This design was run with a modified .lib file in place of the original IHP SG13G2 PDK's. Gate delays, capacitances and power were changed (see the excerpt below), so these are not the results of the original IHP SG13G2. The PDK's .lef, .gds and wire RC files are unchanged.

===== src/rtl/fetch_unit.sv =====
// Instruction fetch stage: PC, credit-limited in-order fetch to imem, and a
// small {instr, pc} FIFO toward the decoder with redirect/squash support.
module fetch_unit #(
  parameter logic [31:0] RESET_PC = 32'h0000_0000,
  parameter int          DEPTH    = 2
) (
  input  logic        clk,
  input  logic        resetn,
  output logic        imem_req,
  output logic [31:0] imem_addr,
  input  logic        imem_gnt,
  input  logic        imem_rvalid,
  input  logic [31:0] imem_rdata,
  input  logic        redirect_valid,
  input  logic [31:0] redirect_pc,
  output logic        instr_valid,
  output logic [31:0] instr,
  output logic [31:0] instr_pc,
  input  logic        instr_ready
);
  localparam int CW = $clog2(DEPTH) + 1;
  localparam int PW = $clog2(DEPTH);

  typedef struct packed {
    logic [31:0] instr;
    logic [31:0] pc;
  } fq_entry_t;

  fq_entry_t       fq  [DEPTH];
  logic [31:0]     pcq [DEPTH];
  logic [PW-1:0]   rptr, wptr, qrptr, qwptr;
  logic [CW-1:0]   count, outstanding, discard, out_nxt;
  logic [CW:0]     fill;
  logic [31:0]     pc;
  logic            started;
  logic            grant, rsp, drop, push, pop;
  logic            unused_rpc;

  function automatic logic [PW-1:0] inc(input logic [PW-1:0] p);
    return (p == PW'(DEPTH - 1)) ? '0 : p + 1'b1;
  endfunction

  // Credit counts both buffered and in-flight words, so every response has a slot.
  assign fill      = {1'b0, count} + {1'b0, outstanding};
  assign imem_req  = started && (fill < (CW+1)'(DEPTH));
  assign imem_addr = pc;

  assign grant   = imem_req && imem_gnt;
  assign rsp     = imem_rvalid && (outstanding != '0);
  assign drop    = discard != '0;
  assign push    = rsp && !drop && !redirect_valid;
  assign pop     = instr_valid && instr_ready && !redirect_valid;
  assign out_nxt = outstanding + CW'(grant) - CW'(rsp);

  assign instr_valid = count != '0;
  assign instr       = fq[rptr].instr;
  assign instr_pc    = fq[rptr].pc;

  assign unused_rpc = ^redirect_pc[1:0];

  always_ff @(posedge clk or negedge resetn) begin
    if (!resetn) begin
      started     <= 1'b0;
      pc          <= RESET_PC;
      outstanding <= '0;
      discard     <= '0;
      count       <= '0;
      rptr        <= '0;
      wptr        <= '0;
      qrptr       <= '0;
      qwptr       <= '0;
      for (int i = 0; i < DEPTH; i++) begin
        fq[i]  <= '0;
        pcq[i] <= '0;
      end
    end else begin
      started     <= 1'b1;
      outstanding <= out_nxt;
      // PC queue follows every grant/response, squashed or not, to stay aligned.
      if (grant) begin
        pcq[qwptr] <= pc;
        qwptr      <= inc(qwptr);
      end
      if (rsp) qrptr <= inc(qrptr);

      if (redirect_valid) begin
        pc    <= {redirect_pc[31:2], 2'b00};
        count <= '0;
        rptr  <= '0;
        wptr  <= '0;
        // After a redirect every in-flight word is stale, including ones already
        // marked for discard, so discard becomes the new in-flight count.
        discard <= out_nxt;
      end else begin
        if (grant)        pc      <= pc + 32'd4;
        if (rsp && drop)  discard <= discard - 1'b1;
        if (push) begin
          fq[wptr] <= '{instr: imem_rdata, pc: pcq[qrptr]};
          wptr     <= inc(wptr);
        end
        if (pop) rptr <= inc(rptr);
        count <= count + CW'(push) - CW'(pop);
      end
    end
  end
endmodule


===== config.mk =====
export PLATFORM = ihp-sg13g2
export DESIGN_NAME = fetch_unit
export DESIGN_NICKNAME = d
export VERILOG_FILES = /design/src/rtl/fetch_unit.sv
export SDC_FILE = /design/constraint.sdc
export NUM_CORES = 1
export LEC_CHECK = 0
export BUFFER_PORTS_ARGS = -buffer_cell sg13g2_buf_1
export CAP_MARGIN = 20
export CORE_MARGIN = 25
export CORE_UTILIZATION = 60
export DETAILED_ROUTE_END_ITERATION = 16
export LIB_FILES = /design/modified/sg13g2_stdcell_typ_1p20V_25C.lib
export PLACE_DENSITY = 0.86
export SKIP_LAST_GASP = 1
export SYNTH_ARGS = -nofsm -noshare
export SYNTH_HDL_FRONTEND = slang
export SYNTH_SLANG_ARGS = --single-unit

===== constraint.sdc =====
create_clock -name clk -period 2.4 [get_ports clk]
set_input_delay 0.12 -clock clk [delete_from_list [all_inputs] [get_ports clk]]
set_output_delay 0.12 -clock clk [all_outputs]
set_load 0.005 [all_outputs]

===== ihp-sg13g2_excerpts/config.mk =====
# Some lines of ihp-sg13g2/config.mk
# A value set with ?= is a default, which the design's own settings replace.
export DONT_USE_CELLS += \
sg13g2_lgcp_1 \
sg13g2_sighold \
sg13g2_slgcp_1 \
sg13g2_dfrbp_2
export MIN_ROUTING_LAYER    ?= Metal2
export MAX_ROUTING_LAYER    ?= Metal5

===== ihp-sg13g2_excerpts/tech.lef =====
# Some lines of ihp-sg13g2/lef/sg13g2_tech.lef
LAYER Metal1
  TYPE ROUTING ;
  DIRECTION HORIZONTAL ;
  PITCH 0.42 ;
  WIDTH 0.16 ;
END Metal1
LAYER Metal2
  TYPE ROUTING ;
  DIRECTION VERTICAL ;
  PITCH 0.48 ;
  WIDTH 0.20 ;
END Metal2
LAYER Metal3
  TYPE ROUTING ;
  DIRECTION HORIZONTAL ;
  PITCH 0.42 ;
  WIDTH 0.20 ;
END Metal3
LAYER Metal4
  TYPE ROUTING ;
  DIRECTION VERTICAL ;
  PITCH 0.48 ;
  WIDTH 0.20 ;
END Metal4
LAYER Metal5
  TYPE ROUTING ;
  DIRECTION HORIZONTAL ;
  PITCH 0.42 ;
  WIDTH 0.20 ;
END Metal5
# Some lines of ihp-sg13g2/lef/sg13g2_stdcell.lef
SITE CoreSite
  CLASS CORE ;
  SIZE 0.48 BY 3.78 ;
END CoreSite

===== ihp-sg13g2_excerpts/setRC.tcl =====
# Some lines of ihp-sg13g2/setRC.tcl
# kohm/um and pF/um, for estimates until the routed wires are extracted.
set_layer_rc -layer Metal2 -resistance 2.53519E-03 -capacitance 1.69121E-04
set_layer_rc -layer Metal3 -resistance 1.54329E-03 -capacitance 1.82832E-04
set_layer_rc -layer Metal4 -resistance 6.31424E-04 -capacitance 1.66454E-04
set_layer_rc -layer Metal5 -resistance 6.84051E-04 -capacitance 8.57431E-05
set_wire_rc -signal -resistance 2.07259E-03 -capacitance 1.73072E-04
set_wire_rc -clock -resistance 2.48603E-03 -capacitance 1.44812E-04

===== ihp-sg13g2_excerpts/modified/cells.lib =====
/* modified .lib (not the original values) */
/* An excerpt, not the whole library; the values are the modified ones that the flow read. Cells:
   for some kinds of gate, the type with the most total area after synthesis of run 1. It also
   covers part of the worst setup path after synthesis of run 1. Some of that path's arcs have their
   delay table, with only the index points near the path's slews and loads. Of an arc's conditions,
   only those that set its delay on the path are kept. Further tables are examples, with their first
   few index points only. Everything else is left out. */
/* /design/modified/sg13g2_stdcell_typ_1p20V_25C.lib (modified) */
library (sg13g2_stdcell_typ_1p20V_25C) {
  delay_model : table_lookup;
  capacitive_load_unit (1,pf);
  leakage_power_unit : "1pW";
  time_unit : "1ns";
  voltage_unit : "1V";
  input_threshold_pct_fall : 50;
  input_threshold_pct_rise : 50;
  nom_voltage : 1.2;
  output_threshold_pct_fall : 50;
  output_threshold_pct_rise : 50;
  slew_lower_threshold_pct_fall : 20;
  slew_lower_threshold_pct_rise : 20;
  slew_upper_threshold_pct_fall : 80;
  slew_upper_threshold_pct_rise : 80;
  power_lut_template (POWER_7x7ds1) {
    variable_1 : input_transition_time;
    variable_2 : total_output_net_capacitance;
  }
  lu_table_template (TIMING_DELAY_7x7ds1) {
    variable_1 : input_net_transition;
    variable_2 : total_output_net_capacitance;
  }
  power_lut_template (passive_POWER_7x1ds1) {
    variable_1 : input_transition_time;
  }
  cell (sg13g2_a21oi_1) {
    area : 9.072;
    cell_leakage_power : 72.1205;
    pin (Y) {
      direction : "output";
      function : "!((A1*A2)+B1)";
      max_capacitance : 0.3;
      timing () {
        related_pin : "A1";
        timing_sense : negative_unate;
        timing_type : combinational;
        cell_rise (TIMING_DELAY_7x7ds1) {
          index_1 ("0.0186, 0.0966, 0.174");
          index_2 ("0.001, 0.0234");
          values ( \
            "0.0333062, 0.126879", \
            "0.0515799, 0.149925", \
            "0.061583, 0.169301" \
          );
        }
      }
      internal_power () {
        related_pin : "B1";
        rise_power (POWER_7x7ds1) {
          index_1 ("0.0186, 0.0966, 0.174");
          index_2 ("0.001, 0.0234");
          values ( \
            "0.00220478, 0.00264468", \
            "0.00214634, 0.00240001", \
            "0.00229774, 0.00232475" \
          );
        }
      }
    }
    pin (A1) {
      direction : "input";
      capacitance : 0.00424963;
    }
    pin (A2) {
      direction : "input";
      capacitance : 0.00429978;
    }
    pin (B1) {
      direction : "input";
      capacitance : 0.00405839;
    }
  }
  cell (sg13g2_and4_1) {
    area : 14.5152;
    cell_leakage_power : 145.833;
    pin (X) {
      direction : "output";
      function : "(A*B*C*D)";
      max_capacitance : 0.3;
      timing () {
        related_pin : "A";
        timing_sense : positive_unate;
        timing_type : combinational;
        cell_rise (TIMING_DELAY_7x7ds1) {
          index_1 ("0.0186, 0.0966, 0.174");
          index_2 ("0.001, 0.0234");
          values ( \
            "0.0921642, 0.159286", \
            "0.116527, 0.184205", \
            "0.136424, 0.204845" \
          );
        }
      }
    }
    pin (A) {
      direction : "input";
      capacitance : 0.00251196;
    }
    pin (B) {
      direction : "input";
      capacitance : 0.00264554;
    }
    pin (C) {
      direction : "input";
      capacitance : 0.00264066;
    }
    pin (D) {
      direction : "input";
      capacitance : 0.0026491;
    }
  }
  cell (sg13g2_buf_1) {
    area : 7.2576;
    cell_leakage_power : 84.9441;
    pin (X) {
      direction : "output";
      function : "A";
      max_capacitance : 0.3;
    }
    pin (A) {
      direction : "input";
      capacitance : 0.00287451;
    }
  }
  cell (sg13g2_buf_8) {
    area : 23.5872;
    pin (X) {
      direction : "output";
      function : "A";
      max_capacitance : 2.4;
      timing () {
        related_pin : "A";
        timing_sense : positive_unate;
        timing_type : combinational;
        cell_rise (TIMING_DELAY_7x7ds1) {
          index_1 ("0.0186, 0.0966, 0.174");
          index_2 ("0.001, 0.1872");
          values ( \
            "0.0441376, 0.101682", \
            "0.074006, 0.132479", \
            "0.093438, 0.153462" \
          );
        }
      }
    }
    pin (A) {
      direction : "input";
      capacitance : 0.0108785;
    }
  }
  cell (sg13g2_dfrbpq_1) {
    area : 48.9888;
    cell_leakage_power : 316.52;
    pin (Q) {
      direction : "output";
      function : "IQ";
      max_capacitance : 0.3;
      timing () {
        related_pin : "CLK";
        timing_sense : non_unate;
        timing_type : rising_edge;
        cell_rise (TIMING_DELAY_7x7ds1) {
          index_1 ("0.0186, 0.0966");
          index_2 ("0.001, 0.0234");
          values ( \
            "0.112545, 0.15952", \
            "0.139596, 0.186985" \
          );
        }
      }
    }
    pin (CLK) {
      direction : "input";
      capacitance : 0.00310204;
      internal_power () {
        rise_power (passive_POWER_7x1ds1) {
          index_1 ("0.0186, 0.0966, 0.174");
          values ( \
            "0.0113782, 0.0109803, 0.0110075" \
          );
        }
      }
    }
    pin (D) {
      direction : "input";
      capacitance : 0.00158997;
    }
    pin (RESET_B) {
      direction : "input";
      capacitance : 0.00569706;
    }
    ff (IQ,IQN) {
      clear : "RESET_B'";
      clocked_on : "CLK";
      next_state : "D";
    }
  }
  cell (sg13g2_inv_1) {
    area : 5.4432;
    cell_leakage_power : 60.4831;
    pin (Y) {
      direction : "output";
      function : "!(A)";
      max_capacitance : 0.3;
      timing () {
        related_pin : "A";
        timing_sense : negative_unate;
        timing_type : combinational;
        cell_rise (TIMING_DELAY_7x7ds1) {
          index_1 ("0.0186, 0.0966, 0.174");
          index_2 ("0.001, 0.0234, 0.039");
          values ( \
            "0.0215929, 0.0891417, 0.134544", \
            "0.0418251, 0.133748, 0.180959", \
            "0.0519323, 0.169082, 0.221799" \
          );
        }
      }
    }
    pin (A) {
      direction : "input";
      capacitance : 0.00338359;
    }
  }
  cell (sg13g2_mux2_1) {
    area : 18.144;
    cell_leakage_power : 179.827;
    pin (X) {
      direction : "output";
      function : "(!S*A0)+(S*A1)";
      max_capacitance : 0.3;
      timing () {
        related_pin : "S";
        timing_sense : negative_unate;
        timing_type : combinational;
        when : "(A0 * !A1)";
        cell_fall (TIMING_DELAY_7x7ds1) {
          index_1 ("0.0186, 0.0966");
          index_2 ("0.001, 0.0234");
          values ( \
            "0.101183, 0.149419", \
            "0.125554, 0.173738" \
          );
        }
      }
      internal_power () {
        related_pin : "S";
        rise_power (POWER_7x7ds1) {
          index_1 ("0.0186, 0.0966");
          index_2 ("0.001, 0.0234, 0.039");
          values ( \
            "0.00971214, 0.0101194, 0.0101488", \
            "0.00961441, 0.010001, 0.0100635" \
          );
        }
      }
    }
    pin (A0) {
      direction : "input";
      capacitance : 0.00330885;
    }
    pin (A1) {
      direction : "input";
      capacitance : 0.00343269;
    }
    pin (S) {
      direction : "input";
      capacitance : 0.00600987;
    }
  }
  cell (sg13g2_nand2_1) {
    area : 7.2576;
    cell_leakage_power : 53.6221;
    pin (Y) {
      direction : "output";
      function : "!(A*B)";
      max_capacitance : 0.3;
      timing () {
        related_pin : "A";
        timing_sense : negative_unate;
        timing_type : combinational;
        cell_rise (TIMING_DELAY_7x7ds1) {
          index_1 ("0.0186, 0.0966");
          index_2 ("0.001, 0.0234, 0.039");
          values ( \
            "0.0188559, 0.072094, 0.10798", \
            "0.0362756, 0.107496, 0.144662" \
          );
        }
      }
    }
    pin (A) {
      direction : "input";
      capacitance : 0.00288593;
    }
    pin (B) {
      direction : "input";
      capacitance : 0.00297812;
    }
  }
  cell (sg13g2_nor2_1) {
    area : 7.2576;
    cell_leakage_power : 54.7295;
    pin (Y) {
      direction : "output";
      function : "!(A+B)";
      max_capacitance : 0.3;
    }
    pin (A) {
      direction : "input";
      capacitance : 0.00310149;
    }
    pin (B) {
      direction : "input";
      capacitance : 0.00297744;
    }
  }
  cell (sg13g2_nor4_2) {
    area : 21.7728;
    pin (Y) {
      direction : "output";
      function : "!(A+B+C+D)";
      max_capacitance : 0.6;
      timing () {
        related_pin : "D";
        timing_sense : negative_unate;
        timing_type : combinational;
        cell_rise (TIMING_DELAY_7x7ds1) {
          index_1 ("0.0186, 0.0966");
          index_2 ("0.001, 0.0468");
          values ( \
            "0.0622659, 0.339914", \
            "0.0865372, 0.365531" \
          );
        }
      }
    }
    pin (A) {
      direction : "input";
      capacitance : 0.00587406;
    }
    pin (B) {
      direction : "input";
      capacitance : 0.0058315;
    }
    pin (C) {
      direction : "input";
      capacitance : 0.0057855;
    }
    pin (D) {
      direction : "input";
      capacitance : 0.00564465;
    }
  }
  cell (sg13g2_o21ai_1) {
    area : 9.072;
    cell_leakage_power : 122.841;
    pin (Y) {
      direction : "output";
      function : "!((A1+A2)*B1)";
      max_capacitance : 0.3;
      timing () {
        related_pin : "A1";
        timing_sense : negative_unate;
        timing_type : combinational;
        cell_fall (TIMING_DELAY_7x7ds1) {
          index_1 ("0.0186, 0.0966");
          index_2 ("0.001, 0.0234");
          values ( \
            "0.0523673, 0.159764", \
            "0.0827298, 0.199507" \
          );
        }
      }
    }
    pin (A1) {
      direction : "input";
      capacitance : 0.003911;
    }
    pin (A2) {
      direction : "input";
      capacitance : 0.0038751;
    }
    pin (B1) {
      direction : "input";
      capacitance : 0.00372317;
    }
  }
  cell (sg13g2_or4_1) {
    area : 14.5152;
    cell_leakage_power : 73.2243;
    pin (X) {
      direction : "output";
      function : "(A+B+C+D)";
      max_capacitance : 0.3;
      timing () {
        related_pin : "A";
        timing_sense : positive_unate;
        timing_type : combinational;
        cell_rise (TIMING_DELAY_7x7ds1) {
          index_1 ("0.0186, 0.0966");
          index_2 ("0.001, 0.0234");
          values ( \
            "0.060795, 0.123472", \
            "0.099567, 0.162106" \
          );
        }
      }
    }
    pin (A) {
      direction : "input";
      capacitance : 0.00326069;
    }
    pin (B) {
      direction : "input";
      capacitance : 0.00314641;
    }
    pin (C) {
      direction : "input";
      capacitance : 0.00310513;
    }
    pin (D) {
      direction : "input";
      capacitance : 0.00300169;
    }
  }
  cell (sg13g2_tiehi) {
    area : 7.2576;
    cell_leakage_power : 36.001;
    pin (L_HI) {
      direction : "output";
      function : "1";
    }
  }
  cell (sg13g2_xnor2_1) {
    area : 14.5152;
    cell_leakage_power : 223.982;
    pin (Y) {
      direction : "output";
      function : "!(A^B)";
      max_capacitance : 0.3;
      timing () {
        related_pin : "A";
        timing_sense : non_unate;
        timing_type : combinational;
        cell_rise (TIMING_DELAY_7x7ds1) {
          index_1 ("0.0186, 0.0966, 0.174");
          index_2 ("0.001, 0.0234");
          values ( \
            "0.0364454, 0.124898", \
            "0.0548983, 0.146451", \
            "0.0663616, 0.165066" \
          );
        }
      }
    }
    pin (A) {
      direction : "input";
      capacitance : 0.00646506;
    }
    pin (B) {
      direction : "input";
      capacitance : 0.00585156;
    }
  }
}

The following results are with the modified .lib, not the original.
## Word level (Yosys, flattened, before mapping)

Cells that the tools add are included.

| storage, ports and cells | value |
|---|---|
| memories | 0 |
| bits in latches | 0 |
| memory bits (read-only) | 0 |
| memory bits (writable) | 0 |
| flip-flop bits (word level) | 235 |

| cells by class | value |
|---|---|
| eq/ne operators | 0 |
| shift-type cells | 0 |
| mux-type cells | 25 |
| $mul | 0 |
| reductions and logical operators | 20 |
| $add $sub $neg | 11 |
| bitwise operators | 5 |
| $lt $le $gt $ge | 7 |
| divide/modulo/power cells | 0 |

Operators with widths:

| kind | number |
|---|---|
| $mux W64 | 4 |
| $mux W32 | 6 |
| $bwmux W128 | 1 |
| $bwmux W64 | 1 |
| $demux W64 S1 | 1 |
| $add A32 B3 Y32 const B | 1 |
| $demux W32 S1 | 1 |
| $reduce_bool A2 Y1 | 7 |
| $logic_and A1 B1 Y1 | 10 |
| $ge A2 B2 Y1 const B | 4 |
| $mux W1 | 8 |
| $not A1 Y2 | 4 |
| $mux W2 | 3 |
| $add A1 B1 Y1 const B | 4 |
| $add A2 B1 Y2 | 2 |
| $lt A2 B1 Y1 const B | 2 |
| $sub A2 B1 Y2 | 2 |
| $add A2 B2 Y3 | 1 |
| $lt A3 B2 Y1 const B | 1 |
| $logic_not A1 Y1 | 2 |
| $reduce_and A2 Y1 | 1 |
| $sub A2 B1 Y2 const B | 1 |
| $not A1 Y1 | 1 |

## Longest topological paths before layout

Gate-level depths: netlist of run 1.

| depth | value |
|---|---|
| depth after elaboration | 7 |
| gate-level depth with buffers | 9 |
| gate-level depth less buffers | 5 |

## Worst setup path before layout of run 1

No wires, ideal clock.

| timing path | value |
|---|---|
| path type | register to register |
| start point | register outstanding[1] |
| end point | register fq[100] (netlist bit) |
| data required time | 2315 ps |
| library setup time | 85 ps |
| path buffers | 3 |
| stages on the path, launching flop included | 8 |
| arrival | 1007 ps |
| period minus slack after synthesis | 1092 ps |
| setup slack | 1308 ps |
| path through | dfrbpq_1 -> o21ai_1 -> buf_2 -> nor4_2 -> nor2b_2 -> buf_8 -> buf_8 -> mux2_1 |

| between the ends | value |
|---|---|
| cells in the longest elaborated chain, start to end | 5 |

Ends and longest elaborated chain:

| what | RTL line | text |
|---|---|---|
| start, declared | 32 | `logic [CW-1:0] count, outstanding, discard, out_nxt;` |
| start signal, assigned | 78 | `outstanding <= out_nxt;` |
| $reduce_bool A2 Y1 | 49 | `assign rsp = imem_rvalid && (outstanding != '0);` |
| $logic_and A1 B1 Y1 | 49 |  |
| $logic_and A1 B1 Y1 (2 in series) | 51 | `assign push = rsp && !drop && !redirect_valid;` |
| $reduce_and A2 Y1 (no line) | - |  |
| end signal, assigned by index | 98 | `fq[wptr] <= '{instr: imem_rdata, pc: pcq[qrptr]};` |
| end, declared | 29 | `fq_entry_t fq [DEPTH];` |

Every way passes these cells.
A chain may end at the register's enable or synchronous reset.

## Worst setup path after layout of run 1

| timing path | value |
|---|---|
| start point | register outstanding[1] |
| end point | register fq[101] (netlist bit) |

The elaborated chain is that of the path after synthesis.

## Cells and area after synthesis of run 1, for the excerpt's cell types

Instances and area:

| library cell | number | total area (um^2) |
|---|---|---|
| dfrbpq_1 | 225 | 11022.5 |
| mux2_1 | 187 | 3392.9 |
| a21oi_1 | 93 | 843.7 |
| nor2_1 | 68 | 493.5 |
| buf_1 | 46 | 333.8 |
| o21ai_1 | 36 | 326.6 |
| xnor2_1 | 19 | 275.8 |
| nand2_1 | 36 | 261.3 |
| buf_8 | 7 | 165.1 |
| and4_1 | 6 | 87.1 |
| or4_1 | 6 | 87.1 |
| inv_1 | 6 | 32.7 |
| nor4_2 | 1 | 21.8 |
| tiehi | 1 | 7.3 |
| other types (17) | 139 | 1420.6 |
| total | 876 | 18771.7 |

## Cell delays on the worst setup path before layout of run 1

No wires, ideal clock.

| launch | value |
|---|---|
| path type | register to register |
| launch clock arrival | 0.0000 ns |

Arc by arc:

| library cell | pins | transitions | input slew (ns) | output load (pF) | cell delay (ns) | output arrival (ns) |
|---|---|---|---|---|---|---|
| dfrbpq_1 | CLK->Q | rise->rise | 0.0000 | 0.0204 | 0.1468 | 0.1468 |
| o21ai_1 | A1->Y | rise->fall | 0.0661 | 0.0033 | 0.0823 | 0.2291 |
| buf_2 | A->X | fall->fall | 0.0500 | 0.0257 | 0.0862 | 0.3153 |
| nor4_2 | D->Y | fall->rise | 0.0412 | 0.0252 | 0.2161 | 0.5314 |
| nor2b_2 | B_N->Y | rise->rise | 0.2687 | 0.0144 | 0.2047 | 0.7361 |
| buf_8 | A->X | rise->rise | 0.0812 | 0.0761 | 0.0916 | 0.8277 |
| buf_8 | A->X | rise->rise | 0.0417 | 0.0606 | 0.0715 | 0.8992 |
| mux2_1 | S->X | rise->fall | 0.0348 | 0.0016 | 0.1075 | 1.0068 |

| at the end point | value |
|---|---|
| arrival | 1.0068 ns |
| data required time | 2.3145 ns |
| setup slack | 1.3078 ns |

The following results are with the modified .lib, not the original.
==> key figures, run 1 <==
Outcome
  – Status: finished, final reports clean

Floorplan
  – Die H: 227 microns
  – Cell Rows: 46
  – Core area: 30,600 sq um
  – Die width: 227 microns
  – Tapcell count: 0
  – Initial core utilization: 61.3%
  – Die ar.: 51,500 sq um
  – IO Count: 168

Final layout
  – Area delta synth->final: 16.0%
  – Share of layout cells above drive strength 1: 4.38%
  – Ant diodes: 0
  – Final net count: 1,187

Hold path
  – Worst Hold Class: primary input to register
  – Hold path depth: 3
  – Hold endpoint: imem_addr[16]$_DFFE_PN0P_
  – Hold Crit Start: redirect_pc[16]

Clocking
  – Clk Tree Root Cell: buf_8
  – CTS max path bufs: 3
  – Clk slew on worst S/H paths: 0.02 ns
  – Sinks on Clock Net: 225
  – H-tree levels: 3
  – Post-CTS Resized: 0
  – Clock Latency Late Sink: 0.24 ns
  – TritonCTS Buffers: 38
  – Setup bufs post-CTS: 0
  – CTS Hold Bufs: 0
  – CTS tree: done

Global route
  – Grt ovf: 0
  – Vias in the first global route: 7,637
  – Global router's overall resource usage: 9.22%
  – Largest net degree at the start of global routing: 9
  – First-pass GRT wire length: 55,200 microns
  – Initial antenna violation count: 0

STA
  – Max-fanout violation count: 0
  – Tmin final: 1.73 ns
  – Fin. Hold Viols: 0
  – Final setup violation count: 0
  – Final Cycle Share: 72.1%
  – Slew headroom: 82.7%
  – Slew Viols, Final: 0
  – Final TNS setup: 0 ns
  – Clk_skew: 0.00421 ns
  – F_max: 578 MHz
  – RSZ-0062 raised after global routing: no
  – Worst-Margin Slew: 0.434 ns

Critical path
  – CP Class: register to register
  – WP data required: 2.55 ns
  – CP most frequent cell: buf_1
  – CP startpoint kind: register
  – Worst Reg2Reg Path Length in Cells: 6
  – Crit path max-delay family: simple AND/OR/NAND/NOR gates
  – Buf/Inv on CP: 2
  – CP Capture Type: register
  – Crit Path Max Fanout: 8
  – WP data arrival: 1.88 ns
  – Crit-path cells: o21ai_1, nor4_2, nor2b_2, buf_1, buf_1, mux2_1
  – Reg-to-Reg End: fq[101]$_DFFE_PN0P_
  – Max stage delay cell, worst path: nor4_2
  – CP max stage delay: 0.33 ns
  – Reg2reg start: outstanding[1]$_DFF_PN0_
  – CP Depth: 6
  – R2R setup slack: 0.67 ns

Route
  – WL Metal2: 18,200 microns
  – Vias: 7,240
  – Metal3 wire len: 16,900 microns
  – Post-route ant nets: 0
  – Metal4 WL: 683 microns
  – TritonRoute pass-1 iters: 4
  – Vias per inst: 6.46
  – Wirelength per Cell: 32.0 microns
  – Total wire length: 35,800 microns
  – Drt initial violations: 366
  – Residual DRC: 0
  – Max layer used: Metal5

Yosys
  – Compound-cell area share of the yosys netlist: 6.48%
  – Avg Cell Area, Syn: 21.4 sq um
  – Main combinational cell family by area after synthesis: multiplexers
  – Simple-Gate Fraction of Synth Area: 10.4%
  – Synth cell types: 31
  – #FFs+latches synth: 225
  – Post-synth top flop: dfrbpq_1
  – Mux cell area share after synthesis: 18.1%
  – Area of the mapped netlist: 18,800 sq um
  – YS warnings: 1
  – Sequential fraction of the synthesis area: 58.7%
  – Gate Count Post-Synth: 876
  – Synthesized-area fraction occupied by xor and xnor cells: 2.24%

Power and ir drop
  – Worst VDD drop: 0.00636 V
  – Power per standard cell area: 677 nW/um^2
  – Leak pwr: 478 nW
  – Total Power: 0.0147 W

Flow run
  – Max-Cap Viols: 0

Placement
  – I/O Buffers: 161
  – Placer Congestion: 0.567
  – Post-DP HPWL: 26,600 microns
==> layout by cell type (no fill, tap or decap), types with 7 or more instances in the layout <==
cell      Yosys  final
a21oi_1      93     93
o21ai_1      36     36
buf_16        0     33
dfrbpq_1    225    225
xnor2_1      19     19
nand3_1      13     13
nand4_1      16     16
and2_1        7      7
mux2_1      187    187
nor2b_1      37     37
xor2_1       10     10
nand2_1      36     36
nor2_1       68     68
nor3_1        8      8
nor4_1       10     10
buf_1        46    267
buf_8         7      9
==> tightest hold or removal path: cells and delay by family <==
kind                   cells  cell delay [ns]
AO/OA/AOI/OAI              1             0.04
buffers and inverters      1             0.04
AND/OR/NAND/NOR            1             0.03
==> sequential cells by signal (all words and copies together) (netlist names) <==
signal       cells
count            2
discard          2
fq             124
imem_addr       30
outstanding      2
pcq             60
qrptr            1
qwptr            1
rptr             1
started          1
wptr             1
==> worst max path at each step <==
stage | from | endpoint | slack [ns]
floorplan | outstanding[1]$_DFF_PN0_ | fq[100]$_DFFE_PN0P_ | 1.31
global placement | outstanding[1]$_DFF_PN0_ | fq[105]$_DFFE_PN0P_ | 0.76
detailed placement | outstanding[1]$_DFF_PN0_ | fq[101]$_DFFE_PN0P_ | 0.73
CTS | outstanding[1]$_DFF_PN0_ | fq[101]$_DFFE_PN0P_ | 0.68
global route | outstanding[1]$_DFF_PN0_ | fq[105]$_DFFE_PN0P_ | 0.56
finish | outstanding[1]$_DFF_PN0_ | fq[101]$_DFFE_PN0P_ | 0.67
==> power by group <==
part           switching, W  internal (W)
Sequential         0.000636       0.00729
Combinational       0.00141       0.00159
Clock               0.00126       0.00256
==> layout make-up <==
type / instances / area [sq um]
timing repair buffer: 271 / 1970
inverter: 6 / 32.7
sequential: 225 / 11000
multi-input combinational: 570 / 6990
clock buffer: 43 / 1720
tie: 5 / 36.3
fill: 1210 / 8860
==> per-stage QoR <==
step | setup slack, ns | instance area (sq um) | instances | hold WS (ns) | util, %
floorplan | 1.31 | 18800 | 879 | 0.190 | -
global placement | 0.759 | 20100 | 1077 | 0.197 | 65.5
detailed placement | 0.731 | 20100 | 1077 | 0.208 | 65.5
CTS | 0.685 | 21800 | 1120 | 0.00245 | 71.1
global route | 0.557 | 21800 | 1120 | 0.00298 | 71.1
finish | 0.669 | 21800 | 1120 | 0.0231 | 71.1
==> cell families (layout without fill, tap and decap cells) <==
| kind of cell | count (synthesis) | in the layout |
|---|---|---|
| AO/OA/AOI/OAI | 133 | 133 |
| AND/OR/NAND/NOR | 221 | 221 |
| other | 2 | 5 |
| multiplexers | 187 | 187 |
| XOR/XNOR | 29 | 29 |
| flip-flops | 225 | 225 |
| buffers and inverters | 79 | 320 |
==> layer usage <==
layer / vias to the layer above / track usage [%]
Metal3: 156 / 15.2
Metal5: - / 0
Metal4: 8 / 0.0426
Metal2: 3345 / 22.4
Metal1: 3731 / -
==> cell usage after synthesis, types with 6 or more instances <==
cell type / instances / area [sq um]
nor4_1: 10 / 109
buf_8: 7 / 165
mux2_1: 187 / 3390
dfrbpq_1: 225 / 11000
nor2_1: 68 / 494
xnor2_1: 19 / 276
buf_1: 46 / 334
nand3_1: 13 / 118
or4_1: 6 / 87.1
nand4_1: 16 / 174
xor2_1: 10 / 145
nor3_1: 8 / 72.6
and4_1: 6 / 87.1
buf_4: 6 / 87.1
inv_1: 6 / 32.7
nor2b_1: 37 / 336
and2_1: 7 / 63.5
nand2b_1: 6 / 54.4
a21oi_1: 93 / 844
buf_2: 14 / 127
o21ai_1: 36 / 327
nand2_1: 36 / 261
No activity file was read; power rests on OpenSTA's default activity.
==> run 2, diff against run 1 <==
Settings changed: CORE_UTILIZATION 60 to 51, PLACE_DENSITY 0.86 to 0.78.
Clock period 2.4 ns to 1.57 ns, I/O delays scaled along.
The following results are with the modified .lib, not the original.
==> key figures, run 2 (synthesis results as in run 1) <==
STA
  – Max-fanout violation count: 0 (unchanged)
  – Final Cycle Share: 81.4% (+9.2 points)
  – Clk_skew: 0.00629 ns (+0.00209 ns)
  – Slew Viols, Final: 0 (unchanged)
  – RSZ-0062 raised after global routing: no
  – Worst-Margin Slew: 0.440 ns (+0.00609 ns)
  – Fin. Hold Viols: 0 (unchanged)
  – Min Hold Slack: 0.0246 ns (+0.00146 ns)
  – Tmin final: 1.28 ns (-0.454 ns)
  – Slew headroom: 82.4% (-0.24 points)
  – F_max: 783 MHz (+36%)
  – Final TNS setup: 0 ns (unchanged)
  – Final setup violation count: 0 (unchanged)

Route
  – Wirelength per Cell: 30.0 microns (-6.2%)
  – Post-route ant nets: 0 (unchanged)
  – TritonRoute pass-1 iters: 4 (unchanged)
  – Vias per inst: 6.13 (-5.1%)
  – Total wire length: 36,100 microns (+0.84%)
  – Residual DRC: 0 (unchanged)
  – Vias: 7,384 (+2.0%)
  – Drt initial violations: 280 (-23%)

Power and ir drop
  – Clock Power Share: 25.7% (-0.2 points)
  – Worst VDD drop: 0.0107 V (+68%)
  – Switch Pwr: 0.00497 W (+50%)
  – Combinational share of power: 20.9% (+0.6 points)
  – Switching share of power: 22.0% (-0.45 points)
  – Register share of total power: 53.3% (-0.5 points)
  – P_int: 0.0176 W (+54%)
  – Power per standard cell area: 982 nW/um^2 (+45%)
  – Leak pwr: 654 nW (+37%)

Final layout
  – Area delta synth->final: 22.6%
  – Ant diodes: 0 (unchanged)
  – Most frequent cells in the layout: buf_1 (281), dfrbpq_1 (225), mux2_1 (187)
  – Final net count: 1,271 (+7.1%)
  – Layout filler cell count: 1,612 (+33%)
  – Share of layout cells above drive strength 1: 4.82% (+0.44 points)
  – Most common cell after layout, fill and taps aside: buf_1
  – Max reg flops: 124 (unchanged)
  – Top reg by flops: fq

Placement
  – Post-DP HPWL: 27,000 microns (+1.7%)
  – Placer Congestion: 0.573 (+0.97%)
  – I/O Buffers: 161 (unchanged)

Critical path
  – WP data required: 1.71 ns (-0.84 ns)
  – WP data arrival: 1.42 ns (-0.46 ns)
  – CP startpoint kind: register
  – CP Depth: 6 (unchanged)
  – Crit-path cells: nand2b_1, nor4_1, buf_1, nand4_1, xor2_1, o21ai_1
  – Crit Path Max Fanout: 7 (-1)
  – Max stage delay cell, worst path: nor4_1
  – Reg2reg start: count[1]$_DFF_PN0_
  – Crit path max-delay family: simple AND/OR/NAND/NOR gates
  – CP max stage delay: 0.39 ns (+0.06 ns)
  – Critical Path Start: count[1]$_DFF_PN0_
  – CP Capture Type: register
  – Buf/Inv on CP: 1 (-1)
  – CP Class: register to register
  – Worst Reg2Reg Path Length in Cells: 6 (unchanged)

Clocking
  – CTS tree: done
  – TritonCTS Buffers: 38 (unchanged)
  – H-tree levels: 3 (unchanged)
  – CTS max path bufs: 3 (unchanged)
  – Clock Latency Late Sink: 0.24 ns (about the same)
  – Post-CTS Resized: 0 (unchanged)
  – Clk Tree Root Cell: buf_8
  – Clk slew on worst S/H paths: 0.02 ns (about the same)
  – Setup bufs post-CTS: 0 (unchanged)
  – Sinks on Clock Net: 225 (unchanged)

Global route
  – Global router's overall resource usage: 8.20% (-1.0 points)
  – Initial antenna violation count: 0 (unchanged)
  – Largest net degree at the start of global routing: 9 (unchanged)
  – First-pass GRT wire length: 55,800 microns (+1.1%)
  – Grt ovf: 0 (unchanged)
  – Vias in the first global route: 7,907 (+3.5%)

Floorplan
  – IO Count: 168 (unchanged)
  – Core area: 36,100 sq um (+18%)
  – Die ar.: 58,500 sq um (+14%)
  – Tapcell count: 0 (unchanged)
  – Die width: 242 microns (+6.6%)
  – Cell Rows: 50 (+8.7%)
  – Initial core utilization: 52.0% (-9.3 points)
  – Die H: 242 microns (+6.6%)

Flow run
  – Max-Cap Viols: 0 (unchanged)

Hold path
  – Hold path depth: 3 (unchanged)
  – Worst Hold Class: primary input to register
  – Hold Crit Start: redirect_pc[6]

Outcome
  – Status: finished, final reports clean
[run 2: changes by cell type in the layout (fill, tap and decap cells not counted)]
cell | before | now
buf_1 | 267 | 281
buf_2 | 5 | 10
buf_8 | 9 | 13
dlygate4sd3_1 | 0 | 61
[run 2: routing by layer]
metal / wire length [microns] / GRT usage [%]
Metal5: 0 / 0
Metal4: 724 / 0.0149
Metal3: 17000 / 13.7
Metal2: 18400 / 19.7
[run 2: worst register-to-register path, stage delays in order, from the launching register on]
cell	delay, ns
dfrbpq_1	0.15
nand2b_1	0.12
nor4_1	0.39
buf_1	0.19
nand4_1	0.14
xor2_1	0.09
o21ai_1	0.09
[run 2: power by group through the flow]
stage	logic [W]	registers [W]	clock network, W
finish	0.00473	0.0121	0.00581
global route	0.00525	0.0122	0.00609
detailed placement	0.00466	0.0121	0
CTS	0.00482	0.0121	0.00586
global placement	0.00456	0.0120	0
floorplan	0.00323	0.0118	0
[run 2: final timing paths]
kind | end | slack [ns]
max | imem_addr[14]$_DFFE_PN0P_ | 0.29
min | imem_addr[6]$_DFFE_PN0P_ | 0.02
max reg2reg | imem_addr[14]$_DFFE_PN0P_ | 0.29
min reg2reg | qwptr$_DFFE_PN0P_ | 0.22
max in group asynchronous | fq[124]$_DFFE_PN0P_ | 0.93
min in group asynchronous | discard[1]$_DFFE_PN0P_ | 0.22
[run 2: repair_timing]
item | 4_1_cts | 5_1_grt
hold buffers | 61 | 0
hold endpoints to repair | 93 | 0
setup endpoints to repair | 0 | 0
[run 2: cell type report]
| cell class | count | area [sq um] | share of cell area [%] |
|---|---|---|---|
| Clock buffer | 43 | 1720 | 7.47 |
| Multi-Input combinational cell | 570 | 6990 | 30.4 |
| Tie cell | 5 | 36.3 | 0.158 |
| Sequential cell | 225 | 11000 | 47.9 |
| Inverter | 6 | 32.7 | 0.142 |
| Timing Repair Buffer | 355 | 3210 | 14.0 |
[run 2: through the flow]
stage                     area [sq um]  setup WS [ns]  total power, W  cells  util [%]
final                            23000          0.292          0.0226   1204      63.7
after global routing             23000          0.169          0.0236   1204      63.7
after CTS                        23000          0.278          0.0227   1204      63.7
after detailed placement         20300          0.349          0.0168   1100      56.2
after global placement           20300          0.361          0.0166   1100      56.2
after floorplan                  18800          0.478          0.0150    879         -
==> run 3, diff against run 2 <==
Clock period 1.57 ns to 1.1 ns, I/O delays scaled along.
The following results are with the modified .lib, not the original.
==> key figures, run 3 (synthesis results as in run 1) <==
Clocking
  – CTS tree: done
  – Clk slew on worst S/H paths: 0.02 ns (about the same)
  – Sinks on Clock Net: 225 (unchanged)
  – CTS max path bufs: 3 (unchanged)
  – H-tree levels: 3 (unchanged)
  – TritonCTS Buffers: 38 (unchanged)
  – Clock Latency Late Sink: 0.24 ns (about the same)
  – Clk Tree Root Cell: buf_8

Route
  – Metal3 wire len: 17,600 microns (+3.6%)
  – Wirelength per Cell: 30.4 microns (+1.1%)
  – Total wire length: 37,900 microns (+5.0%)
  – Post-route ant nets: 0 (unchanged)
  – Metal4 WL: 576 microns (-20%)
  – Vias: 7,557 (+2.3%)
  – TritonRoute pass-1 iters: 4 (unchanged)
  – Drt initial violations: 325 (+16%)
  – WL Metal2: 19,700 microns (+7.3%)
  – Vias per inst: 6.05 (-1.4%)
  – Residual DRC: 0 (unchanged)

Final layout
  – Ant diodes: 0 (unchanged)
  – Most frequent cells in the layout: buf_1 (274), dfrbpq_1 (224), mux2_1 (187)
  – Most common cell after layout, fill and taps aside: buf_1
  – Area delta synth->final: 27.9%
  – Final net count: 1,317 (+3.6%)
  – Layout filler cell count: 1,549 (-3.9%)
  – FF/Latch Area: 11,000 sq um (about the same)
  – Top reg by flops: fq
  – Max reg flops: 124 (unchanged)
  – Multi-input gate area: 7090 sq um (+1.5%)
  – Layout Cells excl Fill: 1,250 (+3.8%)
  – Share of layout cells above drive strength 1: 9.84% (+5.0 points)

Power and ir drop
  – Register share of total power: 52.4% (-0.9 points)
  – Clock Power Share: 25.3% (-0.4 points)
  – Combinational share of power: 22.4% (+1.5 points)
  – Leak pwr: 637 nW (-2.6%)
  – Worst VDD drop: 0.0268 V (+150%)
  – Switch Pwr: 0.00725 W (+46%)
  – P_int: 0.0255 W (+45%)
  – Power per standard cell area: 1370 nW/um^2 (+39%)
  – Switching share of power: 22.1% (+0.11 points)

Critical path
  – CP startpoint kind: register
  – R2R setup slack: 0.0005 ns (-0.29 ns)
  – Worst Reg2Reg Path Length in Cells: 6 (unchanged)
  – Crit Path Max Fanout: 7 (unchanged)
  – Reg2reg start: outstanding[0]$_DFF_PN0_
  – CP Class: register to register
  – WP data arrival: 1.24 ns (-0.18 ns)
  – Reg-to-Reg End: imem_addr[19]$_DFFE_PN0P_
  – CP Capture Type: register
  – WP data required: 1.24 ns (-0.47 ns)

Global route
  – Global router's overall resource usage: 8.42% (+0.22 points)
  – Largest net degree at the start of global routing: 9 (unchanged)
  – First-pass GRT wire length: 57,100 microns (+2.3%)
  – Grt ovf: 0 (unchanged)
  – Initial antenna violation count: 0 (unchanged)
  – Vias in the first global route: 8,083 (+2.2%)

Floorplan
  – Core area: 36,100 sq um (unchanged)
  – Tapcell count: 0 (unchanged)
  – Die width: 242 microns (unchanged)
  – Die ar.: 58,500 sq um (unchanged)
  – Cell Rows: 50 (unchanged)
  – IO Count: 168 (unchanged)
  – Die H: 242 microns (unchanged)
  – Initial core utilization: 52.0% (unchanged)

Hold path
  – Worst Hold Class: primary input to register
  – Hold endpoint: count[1]$_DFF_PN0_
  – Hold Crit Start: instr_ready
  – Hold path depth: 4 (+1)

Placement
  – Post-DP HPWL: 27,800 microns (+2.9%)
  – Cell Count Post-Placement: 1,133 (+3.0%)
  – Placer Congestion: 0.569 (-0.65%)
  – Placement Setup Slack: 0.0114 ns (-0.337 ns)
  – I/O Buffers: 161 (unchanged)

STA
  – Final WS setup: 0.000482 ns (-0.292 ns)
  – Tmin final: 1.10 ns (-0.178 ns)
  – Max-fanout violation count: 0 (unchanged)
  – Slew Viols, Final: 0 (unchanged)
  – RSZ-0062 raised after global routing: yes
  – Final Cycle Share: 100% (+19 points)
  – Fin. Hold Viols: 0 (unchanged)
  – Min Hold Slack: 0.0659 ns (+0.0413 ns)
  – Slew headroom: 92.1% (+9.6 points)
  – Clk_skew: 0.00637 ns (+0.0000800 ns)
  – F_max: 909 MHz (+16%)
  – Final setup violation count: 0 (unchanged)
  – Worst-Margin Slew: 0.199 ns (-0.241 ns)

Flow run
  – Max-Cap Viols: 0 (unchanged)

Outcome
  – Status: finished, final reports clean
[run 3: stage by stage]
| step | power [W] | util [%] | setup TNS (ns) | area [sq um] |
|---|---|---|---|---|
| 2_1_floorplan | 0.0214 | - | 0 | 18800 |
| 3_3_place_gp | 0.0239 | 57.7 | 0 | 20800 |
| 3_5_place_dp | 0.0241 | 57.7 | 0 | 20800 |
| 4_1_cts | 0.0326 | 65.2 | 0 | 23500 |
| 5_1_grt | 0.0342 | 66.5 | -1.81 | 24000 |
| 6_report | 0.0328 | 66.5 | 0 | 24000 |
[run 3: area by class of cell]
| type | count | share of cell area, % |
|---|---|---|
| timing repair buffer | 401 | 17.1 |
| multi-input combinational | 570 | 29.5 |
| clock buffer | 43 | 7.16 |
| sequential | 225 | 45.9 |
| tie | 5 | 0.151 |
| inverter | 6 | 0.136 |
[run 3: how the worst max path moves through the flow]
stage                                         from                        end  slack, ns  depth (start not counted)
after floorplan           outstanding[1]$_DFF_PN0_        fq[100]$_DFFE_PN0P_      0.008                          7
after global placement    outstanding[0]$_DFF_PN0_        fq[125]$_DFFE_PN0P_       0.03                          6
after detailed placement  outstanding[0]$_DFF_PN0_         fq[61]$_DFFE_PN0P_       0.01                          7
after CTS                 outstanding[0]$_DFF_PN0_        fq[111]$_DFFE_PN0P_      0.004                          6
after global routing      outstanding[0]$_DFF_PN0_     discard[0]$_DFFE_PN0P_      -0.06                         13
final                     outstanding[0]$_DFF_PN0_  imem_addr[19]$_DFFE_PN0P_     0.0005                          6
[run 3: repair_timing]
item,in CTS,in global routing
resized for setup,0,49
endpoints found under the setup margin,0,97
hold buffers,62,0
hold endpoints to repair,94,0
setup buffers,0,12
[run 3: per-layer routing]
layer	GRT usage, %	share of wire [%]
Metal5	0	0
Metal4	0.00745	1.5
Metal3	14.1	46
Metal2	20.2	52
[run 3: power groups by stage]
| stage | logic, W | clock network [W] | registers, W |
|---|---|---|---|
| 6_report | 0.00733 | 0.00830 | 0.0172 |
| 4_1_cts | 0.00709 | 0.00837 | 0.0172 |
| 2_1_floorplan | 0.00462 | 0 | 0.0168 |
| 3_5_place_dp | 0.00688 | 0 | 0.0172 |
| 5_1_grt | 0.00807 | 0.00866 | 0.0174 |
| 3_3_place_gp | 0.00673 | 0 | 0.0171 |
[run 3: worst max-delay path: stages (launching register included)]
cell,delay [ns]
dfrbpq_2,0.14
and2_1,0.09
or4_1,0.27
buf_2,0.13
nor4_2,0.19
xnor2_1,0.09
o21ai_1,0.09
